`src/rtl/lap_stopwatch.sv`:
```
`timescale 1ns/1ps
// lap_stopwatch: sub-second/second/minute/hour stopwatch advanced by an
// external tick, with start/stop, clear and a show-ahead lap FIFO.
// LAP_DEPTH must be a power of two and at least 2 so the pointers wrap
// naturally and a full FIFO always holds a second entry behind the head.
module lap_stopwatch #(
  parameter  int unsigned SUBSEC_MAX = 99,
  parameter  int unsigned HOUR_MAX   = 99,
  parameter  int unsigned LAP_DEPTH  = 4,
  localparam int unsigned SUB_W      = $clog2(SUBSEC_MAX + 1),
  localparam int unsigned HOUR_W     = $clog2(HOUR_MAX + 1),
  localparam int unsigned LAP_W      = HOUR_W + 12 + SUB_W,
  localparam int unsigned CNT_W      = $clog2(LAP_DEPTH) + 1
) (
  input  logic              clk,
  input  logic              rst,
  input  logic              tick,
  input  logic              start_stop,
  input  logic              clear,
  input  logic              lap,
  input  logic              lap_rd,
  output logic              running,
  output logic [SUB_W-1:0]  sub,
  output logic [5:0]        sec,
  output logic [5:0]        min,
  output logic [HOUR_W-1:0] hour,
  output logic              lap_valid,
  output logic [LAP_W-1:0]  lap_data,
  output logic [CNT_W-1:0]  lap_count,
  output logic              lap_full,
  output logic              lap_drop,
  output logic              ovf
);

  localparam int unsigned PTR_W = $clog2(LAP_DEPTH);

  typedef enum logic {
    ST_STOPPED = 1'b0,
    ST_RUNNING = 1'b1
  } state_e;

  typedef struct packed {
    logic [HOUR_W-1:0] hour;
    logic [5:0]        min;
    logic [5:0]        sec;
    logic [SUB_W-1:0]  sub;
  } lap_entry_t;

  state_e            state_q, state_d;

  logic [SUB_W-1:0]  sub_q, sub_d;
  logic [5:0]        sec_q, sec_d;
  logic [5:0]        min_q, min_d;
  logic [HOUR_W-1:0] hour_q, hour_d;
  logic              ovf_q, ovf_d;

  lap_entry_t        mem_q [LAP_DEPTH];
  logic [PTR_W-1:0]  wr_ptr_q, wr_ptr_d;
  logic [PTR_W-1:0]  rd_ptr_q, rd_ptr_d;
  logic [PTR_W-1:0]  rd_next;
  logic [CNT_W-1:0]  cnt_q, cnt_d;
  logic              valid_q, valid_d;
  logic              full_q, full_d;
  logic              drop_q, drop_d;
  lap_entry_t        lap_data_q, lap_data_d;
  lap_entry_t        new_entry;

  // Per-cycle decisions, all made on the pre-edge running state
  logic do_clear;
  logic do_tick;
  logic push_req;
  logic pop;
  logic push;

  // Running-state register
  always_ff @(posedge clk or posedge rst) begin
    if (rst) begin
      state_q <= ST_STOPPED;
    end else begin
      state_q <= state_d;
    end
  end

  // Running-state next state and the qualified clear/tick/lap strobes
  always_comb begin
    state_d  = state_q;
    do_clear = 1'b0;
    do_tick  = 1'b0;
    push_req = 1'b0;
    case (state_q)
      ST_STOPPED: begin
        do_clear = clear;
        if (start_stop) state_d = ST_RUNNING;
      end
      ST_RUNNING: begin
        do_tick  = tick;
        push_req = lap;
        if (start_stop) state_d = ST_STOPPED;
      end
      default: state_d = ST_STOPPED;
    endcase
  end

  // Time counter chain with full-scale wrap detection
  always_comb begin
    sub_d  = sub_q;
    sec_d  = sec_q;
    min_d  = min_q;
    hour_d = hour_q;
    ovf_d  = ovf_q;
    if (do_clear) begin
      sub_d  = '0;
      sec_d  = '0;
      min_d  = '0;
      hour_d = '0;
      ovf_d  = 1'b0;
    end else if (do_tick) begin
      if (sub_q == SUB_W'(SUBSEC_MAX)) begin
        sub_d = '0;
        if (sec_q == 6'd59) begin
          sec_d = '0;
          if (min_q == 6'd59) begin
            min_d = '0;
            if (hour_q == HOUR_W'(HOUR_MAX)) begin
              hour_d = '0;
              ovf_d  = 1'b1;
            end else begin
              hour_d = hour_q + HOUR_W'(1);
            end
          end else begin
            min_d = min_q + 6'd1;
          end
        end else begin
          sec_d = sec_q + 6'd1;
        end
      end else begin
        sub_d = sub_q + SUB_W'(1);
      end
    end
  end

  // Lap FIFO control: pointers, occupancy, drop flag and the head register
  always_comb begin
    new_entry      = '0;
    new_entry.hour = hour_q;
    new_entry.min  = min_q;
    new_entry.sec  = sec_q;
    new_entry.sub  = sub_q;

    pop      = lap_rd && valid_q;
    // A full FIFO still accepts a push when the head leaves in the same cycle
    push     = push_req && (!full_q || pop);
    rd_next  = rd_ptr_q + PTR_W'(1);

    wr_ptr_d = wr_ptr_q;
    rd_ptr_d = rd_ptr_q;
    cnt_d    = cnt_q;
    drop_d   = drop_q;

    if (do_clear) begin
      wr_ptr_d = '0;
      rd_ptr_d = '0;
      cnt_d    = '0;
      drop_d   = 1'b0;
    end else begin
      if (push) wr_ptr_d = wr_ptr_q + PTR_W'(1);
      if (pop)  rd_ptr_d = rd_next;
      if (push && !pop) begin
        cnt_d = cnt_q + CNT_W'(1);
      end else if (pop && !push) begin
        cnt_d = cnt_q - CNT_W'(1);
      end
      if (push_req && full_q && !pop) drop_d = 1'b1;
    end

    valid_d = (cnt_d != '0);
    full_d  = (cnt_d == CNT_W'(LAP_DEPTH));

    // Head entry for the next cycle, never sourced from an unwritten slot
    if (cnt_d == '0) begin
      lap_data_d = '0;
    end else if (pop) begin
      lap_data_d = (cnt_q > CNT_W'(1)) ? mem_q[rd_next] : new_entry;
    end else if (cnt_q == '0) begin
      lap_data_d = new_entry;
    end else begin
      lap_data_d = lap_data_q;
    end
  end

  // Counter, flag and FIFO control registers
  always_ff @(posedge clk or posedge rst) begin
    if (rst) begin
      sub_q      <= '0;
      sec_q      <= '0;
      min_q      <= '0;
      hour_q     <= '0;
      ovf_q      <= 1'b0;
      wr_ptr_q   <= '0;
      rd_ptr_q   <= '0;
      cnt_q      <= '0;
      valid_q    <= 1'b0;
      full_q     <= 1'b0;
      drop_q     <= 1'b0;
      lap_data_q <= '0;
    end else begin
      sub_q      <= sub_d;
      sec_q      <= sec_d;
      min_q      <= min_d;
      hour_q     <= hour_d;
      ovf_q      <= ovf_d;
      wr_ptr_q   <= wr_ptr_d;
      rd_ptr_q   <= rd_ptr_d;
      cnt_q      <= cnt_d;
      valid_q    <= valid_d;
      full_q     <= full_d;
      drop_q     <= drop_d;
      lap_data_q <= lap_data_d;
    end
  end

  // Lap storage; contents are only ever read behind a valid occupancy count
  always_ff @(posedge clk) begin
    if (push) mem_q[wr_ptr_q] <= new_entry;
  end

  assign running   = (state_q == ST_RUNNING);
  assign sub       = sub_q;
  assign sec       = sec_q;
  assign min       = min_q;
  assign hour      = hour_q;
  assign ovf       = ovf_q;
  assign lap_valid = valid_q;
  assign lap_full  = full_q;
  assign lap_count = cnt_q;
  assign lap_drop  = drop_q;
  assign lap_data  = lap_data_q;

endmodule

```
`config.mk`:
```
export PLATFORM = asap7
export DESIGN_NAME = lap_stopwatch
export DESIGN_NICKNAME = d
export VERILOG_FILES = /design/src/rtl/lap_stopwatch.sv
export SDC_FILE = /design/constraint.sdc
export NUM_CORES = 1
export LEC_CHECK = 0
export ABC_CLOCK_PERIOD_IN_PS = 560
export BUFFER_PORTS_ARGS = -buffer_cell BUFx2_ASAP7_75t_R
export CORE_MARGIN = 1.5
export CORE_UTILIZATION = 25
export CORNER = TC
export CTS_CLUSTER_DIAMETER = 40
export DETAILED_ROUTE_END_ITERATION = 10
export SLEW_MARGIN = 5
export SYNTH_ARGS = -nofsm -noshare
export SYNTH_HDL_FRONTEND = slang
export SYNTH_SLANG_ARGS = --single-unit
```
`constraint.sdc`:
```
# times in ps, capacitances in fF
create_clock -name clk -period 560 [get_ports clk]
set_clock_uncertainty 15 [all_clocks]
set_input_delay 112 -clock clk [delete_from_list [all_inputs] [get_ports clk]]
set_output_delay 112 -clock clk [all_outputs]
set_load 5 [all_outputs]
```
==> qor.txt, run 1 <==
PostCTS Resize Cnt: 0
# Post-CTS Setup Buffers: 0
Pre-antenna DRT Iters: 4
DRC: 0
Fin. Hold Viols: 0
CP top delay family: buffers and inverters
Rel. slew slack: 0.2127
Core Util, Final: 0.2902
Period Utilization, post-route: 0.6931
total global-route track usage: 0.05282
CTS Buffer Depth: 2
biggest area consumer among synthesized cells: DFFHQNx1
critical path's largest stage delay: 87 ps
Nets: 933
Yosys Warn Count: 1
GPL Wtd Cong: 0.5635
CP max-delay cell: DFFASRHQNx1
RSZ-0062 raised after global routing: no
Inserted Diodes: 0
I/O pins: 67
drt total wl: 2.634 mm
global route overflow: 0
#FFs+latches synth: 168
Peak VDD IR: 6264 uV
largest net degree at the start of global routing: 56
tightest hold margin: 47.64 ps
CP Data Arrival Time: 437 ps
Detailed Place HPWL: 1.822 mm
number of fillers in the final layout: 1985
Power Density: 14230 mW/mm^2
root buffer cell: BUFx8
post-layout instance count excluding filler cells: 1097
first-pass GRT wire length: 3.983 mm
Synth Cell Area: 115.1 um^2
critical path, cell by cell: INVx2 -> AND2x2 -> OA211x2 -> NAND2x1 -> BUFx3 -> OA21x2
post-synth cell types: 31
IO Port Bufs: 66
Max-Cap Viols: 0
TNS Setup: 0 ps
Crit Path Class: reg -> reg
actual slew at the worst max-slew pin: 251.9 ps
vias: 7903
Core Area: 457.3 um^2
Die ar.: 598.3 um^2
First DRT Iteration DRCs: 123
Die H: 24.46 um
CTS Hold Bufs: 0
Final Setup Violations: 0
via-per-instance ratio: 7.204
die width: 24.46 um
Max Fclk: 2.576 GHz
H-tree depth: 4
Pleak: 101.7 nW
DP Cell Count: 1065
syn_area_per_cell: 0.1411 um^2
Period minus WS final: 388.1 ps
Critical Path RT: 609 ps
vias in the first global route: 6976
DR WL/cell: 2.401 um
Crit Path Max Fanout: 52
area delta synth->final: 15.27%
antenna viol nets, final: 0
Site Rows: 79
top cell type's share of synthesized area: 0.2634
critical path startpoint category: register
share of cells above drive strength 1: 0.3152
register clock-pin slew on the reported worst setup and hold paths: 14 ps
Worst Path Buf+Inv: 2
Mapped Cells: 816
Area contributors post-synth: DFFHQNx1, DFFASRHQNx1, OA21x2
Seq/Total Area, Yosys: 0.4741
TritonCTS Buffers: 17
Hold Crit Class: in -> reg
clk sinks: 168
outcome: complete, no violations
Initial Util: 0.2518
TritonCTS clock tree: built
Slew Limit Fails: 0
crit end category: register
clock latency on the worst-skew pair: 80 ps
## placed cells by master (no fill, tap or decap), types with 8 or more instances in the layout
| master | count |
|---|---|
| DFFASRHQNx1 | 64 |
| BUFx3 | 11 |
| AOI211x1 | 15 |
| DFFHQNx1 | 104 |
| INVx1 | 68 |
| AND2x2 | 20 |
| OR4x1 | 8 |
| AO22x1 | 17 |
| BUFx16f | 16 |
| NAND2x1 | 131 |
| TIEHIx1 | 64 |
| AO21x1 | 33 |
| AND3x1 | 41 |
| OR3x1 | 30 |
| NOR2x1 | 12 |
| BUFx2 | 66 |
| AOI21x1 | 16 |
| OA211x2 | 27 |
| AO221x1 | 19 |
| OA21x2 | 116 |
## final timing paths
kind | startpoint | endpoint | slack [ps] | cells after the start
hold / removal | start_stop | running | 48 | 2
min in group asynchronous | rst | lap_full | 72 | 2
setup reg to reg | running | mem_q[1][6] | 172 | 6
hold reg to reg | lap_data[0] | lap_data[0] | 48 | 1
max in group asynchronous | rst | sec[4] | 334 | 3
setup / recovery | running | mem_q[1][6] | 172 | 6
## cell type report
type                            instances  area, um^2  area share
Tap cell                              158       4.607     0.03471
Clock inverter                         11       1.852     0.01395
Inverter                               72       3.208     0.02417
Clock buffer                           21       6.269     0.04724
Multi-Input combinational cell        525       53.48      0.4029
Sequential cell                       168       54.59      0.4113
Timing Repair Buffer                   78       5.919     0.04460
Tie cell                               64       2.799     0.02109
## per-layer routing
metal	vias to the layer above	track usage	share of wire	routed length (um)
M7	-	0	0	0
M6	0	0	0	0
M5	0	0.01829	0.039	103
M4	59	0.01626	0.085	223
M3	386	0.09832	0.46	1203
M2	4482	0.1268	0.42	1104
M1	2976	-	-	-
## state kept, by name, summed over array words and instances (netlist names), 2 cells and up
name and flops:
lap_data 26, sub 7, wr_ptr_q 2, hour 7, rd_ptr_q 2, lap_count 3, min 6, mem_q 104
sec 6
## report_power, final
part	internal [mW]	total (mW)	leakage [nW]	switching, mW
Combinational	0.375	0.778	56.9	0.403
Clock	0.251	0.418	11.4	0.167
Sequential	0.586	0.693	33.4	0.107
Total	1.21	1.89	102	0.676
## synthesized netlist by cell type
master,instances
NAND2x1,131
OA21x2,116
DFFHQNx1,104
INVx1,69
DFFASRHQNx1,64
BUFx2,45
AND3x1,41
AO21x1,33
OR3x1,30
OA211x2,27
AND2x2,20
AO221x1,19
AO22x1,17
AOI21x1,16
AOI211x1,15
NOR2x1,12
OR4x1,8
OR2x2,7
XNOR2x2,7
OAI21x1,6
AO32x1,5
OR5x1,5
AND4x1,4
OA22x2,4
INVx2,3
BUFx3,2
BUFx4f,2
AND5x1,1
BUFx6f,1
OR4x2,1
TIEHIx1,1
## metrics by stage
step / total power [mW] / cell area [um^2] / worst slack, ps
after floorplan: 1.377 / 117.9 / 196.0
after global placement: 1.474 / 124.6 / 161.7
after detailed placement: 1.478 / 124.6 / 158.7
after CTS: 1.896 / 132.7 / 176.8
after global routing: 1.954 / 132.7 / 159.9
final: 1.888 / 132.7 / 171.9
## cells by family after synthesis
family | Yosys count | synth area share
AND/OR/NAND/NOR | 260 | 0.2008
AO/OA/AOI/OAI | 258 | 0.2539
flip-flops | 168 | 0.4741
buffers and inverters | 122 | 0.06104
XOR/XNOR | 7 | 0.009751
other | 1 | 0.0003799
Power figures use the tool's default switching activity.
==> inputs of run 2 (changes only) <==
--- a/config.mk
+++ b/config.mk
@@ -5,7 +5,7 @@
 export SDC_FILE = /design/constraint.sdc
 export NUM_CORES = 1
 export LEC_CHECK = 0
-export ABC_CLOCK_PERIOD_IN_PS = 560
+export ABC_CLOCK_PERIOD_IN_PS = 340
 export BUFFER_PORTS_ARGS = -buffer_cell BUFx2_ASAP7_75t_R
 export CORE_MARGIN = 1.5
 export CORE_UTILIZATION = 25
==> constraint.sdc (replaced) <==
# times in ps, capacitances in fF
create_clock -name clk -period 340 [get_ports clk]
set_clock_uncertainty 15 [all_clocks]
set_input_delay 68 -clock clk [delete_from_list [all_inputs] [get_ports clk]]
set_output_delay 68 -clock clk [all_outputs]
set_load 5 [all_outputs]
==> run 2 against run 1 <==
- clock-buffer cell count fell by 2
- worst setup slack got worse by 170 ps
- via count rose by 3.3%
- largest power group unchanged
- highest routed layer unchanged
==> qor.txt, run 2 (synthesized netlist as in run 1, its figures left out) <==
TritonCTS clock tree: built
I/O pins: 67
Rel. slew slack: 0.6412
M3 Usage GRT: 0.1039
clk sinks: 168
# Post-CTS Setup Buffers: 0
M4 Use GR: 0.01426
Period minus WS final: 334.1 ps
Initial Util: 0.2518
Final Setup Violations: 0
Crit path top cell by count: OR5x1
GPL Wtd Cong: 0.5505
first-pass GRT wire length: 4.113 mm
Crit Path Class: reg -> reg
most common cell after layout, fill and taps aside: NAND2x1
Worst Setup SP: running
instance count on the critical path: 6
design area: 136.9 um^2
Most Crowded Layer GR: M2
actual slew at the worst max-slew pin: 114.8 ps
reg2reg start: running
Reg power frac: 0.359
share of cells above drive strength 1: 0.3499
tightest hold margin: 3.741 ps
antenna viol nets, final: 0
Peak VDD IR: 10420 uV
drt total wl: 2.688 mm
Crit Path Max Fanout: 8
register clock-pin slew on the reported worst setup and hold paths: 13 ps
Power Density: 22840 mW/mm^2
CTS Buffer Depth: 2
largest register by flop count: mem_q
vias: 8166
DR WL/cell: 2.350 um
First DRT Iteration DRCs: 197
H-tree depth: 4
clock latency on the worst-skew pair: 80 ps
P_int: 2.005 mW
Period Utilization, post-route: 0.9827
Worst Path Buf+Inv: 1
critical path's largest stage delay: 60 ps
Pleak: 110.1 nW
Die ar.: 598.3 um^2
crit end category: register
IO Port Bufs: 66
CP top delay family: simple AND/OR/NAND/NOR gates
Detailed Place HPWL: 1.945 mm
R2R Setup Slk: 6 ps
max reg flops: 104
total power: 3.127 mW
crit path capture: hour[3]
Inserted Diodes: 0
Nets: 980
Hold Crit Class: in -> reg
critical path startpoint category: register
Max Fclk: 2.993 GHz
Core Util, Final: 0.2994
r2r worst-path depth: 6
RSZ-0062 raised after global routing: no
DRC: 0
Pre-antenna DRT Iters: 4
Critical Path RT: 383 ps
critical path, cell by cell: BUFx6f -> OR5x1 -> OR4x2 -> OR5x1 -> XNOR2x2 -> AND2x2
Core Area: 457.3 um^2
most frequent cells in the layout: NAND2x1, OA21x2, DFFHQNx1
CP max-delay cell: DFFASRHQNx1
DP Area: 129.2 um^2
Net Sw Power: 1.122 mW
root buffer cell: BUFx8
switch share: 0.3588
TritonCTS Buffers: 17
CP Data Arrival Time: 377 ps
Max-Cap Viols: 0
worst r2r dst: hour[3]
outcome: complete, no violations
area delta synth->final: 18.91%
Fin. Hold Viols: 0
largest net degree at the start of global routing: 53
Site Rows: 79
total global-route track usage: 0.05463
Global Route M2 Usage: 0.1304
post-layout instance count excluding filler cells: 1144
Slew Limit Fails: 0
CTS Hold Bufs: 2
via-per-instance ratio: 7.138
Die H: 24.46 um
PostCTS Resize Cnt: 0
global route overflow: 0
power share of the clock group: 0.205
die width: 24.46 um
DP Cell Count: 1110
combinational power share: 0.436
vias in the first global route: 7191
run 2: layout make-up:
cell class	count	area, um^2
Fill cell	2033	320.4
Sequential cell	168	54.59
Multi-Input combinational cell	525	53.48
Timing Repair Buffer	125	10.64
Clock buffer	19	5.540
Tap cell	158	4.607
Inverter	72	3.251
Tie cell	64	2.799
Clock inverter	13	1.997
run 2: through the flow:
stage | setup WS [ps] | TNS (ps)
detailed placement | -1.900 | -3.360
global route | 0.07358 | 0
finish | 5.888 | 0
global placement | 0.1396 | 0
floorplan | -0.3595 | -0.3595
CTS | 4.638 | 0
run 2: how the worst min path moves through the flow:
stage,from,endpoint,slack (ps),cells after the start
floorplan,lap_data[0],lap_data[0],46,1
global placement,lap_data[15],lap_data[15],48,1
detailed placement,lap_data[1],lap_data[1],49,1
CTS,start_stop,running,1,2
global route,start_stop,running,0.9,2
finish,start_stop,running,4,2
run 2: worst reg2reg max path, delay by kind of cell, from the launching register on:
family / cells / stage delay (ps)
DFF: 1 / 60
and+or+nand+nor: 4 / 182
xor gates and xnor gates: 1 / 31
buffers and inverters: 1 / 27
run 2: power by group through the flow:
stage / clock [mW] / sequential (mW) / combinational [mW]
detailed placement: 0 / 1.14 / 1.36
CTS: 0.650 / 1.12 / 1.37
floorplan: 0 / 1.12 / 1.15
global route: 0.669 / 1.14 / 1.43
global placement: 0 / 1.14 / 1.36
finish: 0.641 / 1.12 / 1.36
run 2: metal layers:
metal / vias up / wire length [um]
M6: 0 / 0
M2: 4636 / 1125
M7: - / 0
M4: 53 / 225
M1: 3070 / -
M5: 0 / 98
M3: 407 / 1238
==> inputs of run 3 (changes only) <==
--- a/config.mk
+++ b/config.mk
@@ -12,6 +12,7 @@
 export CORNER = TC
 export CTS_CLUSTER_DIAMETER = 40
 export DETAILED_ROUTE_END_ITERATION = 10
+export PLACE_DENSITY = 0.48
 export SLEW_MARGIN = 5
 export SYNTH_ARGS = -nofsm -noshare
 export SYNTH_HDL_FRONTEND = slang
==> run 3 against run 2 <==
- combinational power about the same
- routed wire length rose by 4.7%
- non-clock buffer count fell by 2
- worst setup slack lost 3.0 ps
- core utilization up 0.061 points
- die area unchanged
- critical path type unchanged
- worst hold slack got worse by 0.75 ps
- global-route usage up 0.28 points
- first-iteration DRC count fell by 19%
- via count fell by 1.6%
==> qor.txt, run 3 (synthesized netlist as in run 1, its figures left out) <==
Worst Path Buf+Inv: 2
Core Area: 457.3 um^2
drt total wl: 2.815 mm
GPL Wtd Cong: 0.5591
FF+latch area: 54.59 um^2
H-tree depth: 4
Initial Util: 0.2518
post-layout instance count excluding filler cells: 1142
Die H: 24.46 um
TritonCTS clock tree: built
die width: 24.46 um
Top Layer Used: M5
Site Rows: 79
number of fillers in the final layout: 2074
vias: 8032
DR WL M3: 1.291 mm
Worst Setup SP: running
outcome: complete, no violations
DP Cell Count: 1108
Crit Path Class: reg -> reg
via-per-instance ratio: 7.033
most frequent cells in the layout: NAND2x1, OA21x2, DFFHQNx1
CP max-delay cell: DFFASRHQNx1
crit end category: register
CTS Buffer Depth: 2
largest net degree at the start of global routing: 65
CP top delay family: simple AND/OR/NAND/NOR gates
Multi-input gate area: 53.48 um^2
Final Setup Violations: 0
Rel. slew slack: 0.5911
Power Density: 23110 mW/mm^2
Slew Limit Fails: 0
most common cell after layout, fill and taps aside: NAND2x1
max reg flops: 104
M2 Wirelength: 1.275 mm
critical path's largest stage delay: 61 ps
global route overflow: 0
DP Area: 129.1 um^2
IO Port Bufs: 66
Peak VDD IR: 11430 uV
Fin. Hold Viols: 0
wire length on M4: 176 um
antenna viol nets, final: 0
Period Utilization, post-route: 0.9916
Nets: 978
area delta synth->final: 19.15%
pre-CTS setup slack: -4.875 ps
Period minus WS final: 337.1 ps
setup ws final: 2.853 ps
Core Util, Final: 0.3000
critical path, cell by cell: BUFx3 -> OR5x1 -> OR4x2 -> OA21x2 -> BUFx3 -> OA21x2 -> NOR2x1
Inserted Diodes: 0
Critical Path RT: 383 ps
Crit Path Max Fanout: 8
tightest hold margin: 2.990 ps
I/O pins: 67
critical path startpoint category: register
first-pass GRT wire length: 4.249 mm
share of cells above drive strength 1: 0.3496
actual slew at the worst max-slew pin: 130.8 ps
RSZ-0062 raised after global routing: yes
root buffer cell: BUFx8
reg2reg start: running
Max-Cap Viols: 0
DRC: 0
Max Fclk: 2.966 GHz
clk sinks: 168
design area: 137.2 um^2
clock latency on the worst-skew pair: 79 ps
CP Data Arrival Time: 380 ps
Die ar.: 598.3 um^2
First DRT Iteration DRCs: 160
Pleak: 110.8 nW
DR WL/cell: 2.465 um
TritonCTS Buffers: 17
Hold Crit Class: in -> async
register clock-pin slew on the reported worst setup and hold paths: 14 ps
Pre-antenna DRT Iters: 4
largest register by flop count: mem_q
vias in the first global route: 7194
total global-route track usage: 0.05740
Detailed Place HPWL: 1.976 mm
run 3: changes by cell type in the layout (fill, tap and decap cells not counted), sizes merged:
cell,before,now
INV,82,81
BUF,144,143
run 3: cell type report:
class                   count  area share
well taps                 158     0.03358
multi-input cells         525      0.3898
tie cells                  64     0.02041
repair buffers            123     0.07684
flip-flops and latches    168      0.3979
inverters                  72     0.02381
clock buffers              20     0.04358
clock inverters            12     0.01403
run 3: layer usage:
metal,global-route usage,vias to the layer above
M1,-,3066
M2,0.1447,4613
M3,0.1067,298
M4,0.01322,55
M5,0.01701,0
M6,0,0
M7,0,-
run 3: final timing paths:
| path | endpoint | slack (ps) | depth (start not counted) |
|---|---|---|---|
| worst max-delay path | ovf | 3 | 7 |
| worst min-delay path | lap_count[1] | 3 | 3 |
| worst max register to register | ovf | 3 | 7 |
| worst min register to register | lap_data[14] | 48 | 1 |
| max in group asynchronous | sub[3] | 256 | 3 |
| min in group clk | rd_ptr_q[0] | 17 | 3 |
run 3: repair_timing:
action / 4_1_cts / 5_1_grt
hold endpoints to repair: 1 / 0
hold buffers: 1 / 0
gates resized for setup: 0 / 1
endpoints found under the setup margin: 0 / 20
setup buffers: 0 / 1
run 3: power by group:
| part | internal, mW | switching [mW] |
|---|---|---|
| logic | 0.671 | 0.702 |
| registers | 0.965 | 0.157 |
| clock network | 0.395 | 0.280 |
| total | 2.03 | 1.14 |
run 3: worst min-delay path, cell delays in order:
cell and delay (ps):
BUFx2 16, INVx2 7, BUFx6f 40
run 3: through the flow:
step	total power [mW]	setup TNS (ps)
after floorplan	2.268	-0.3595
after CTS	3.188	0
after global placement	2.508	-11.02
after detailed placement	2.509	-11.31
final	3.170	0
after global routing	3.287	-0.6392
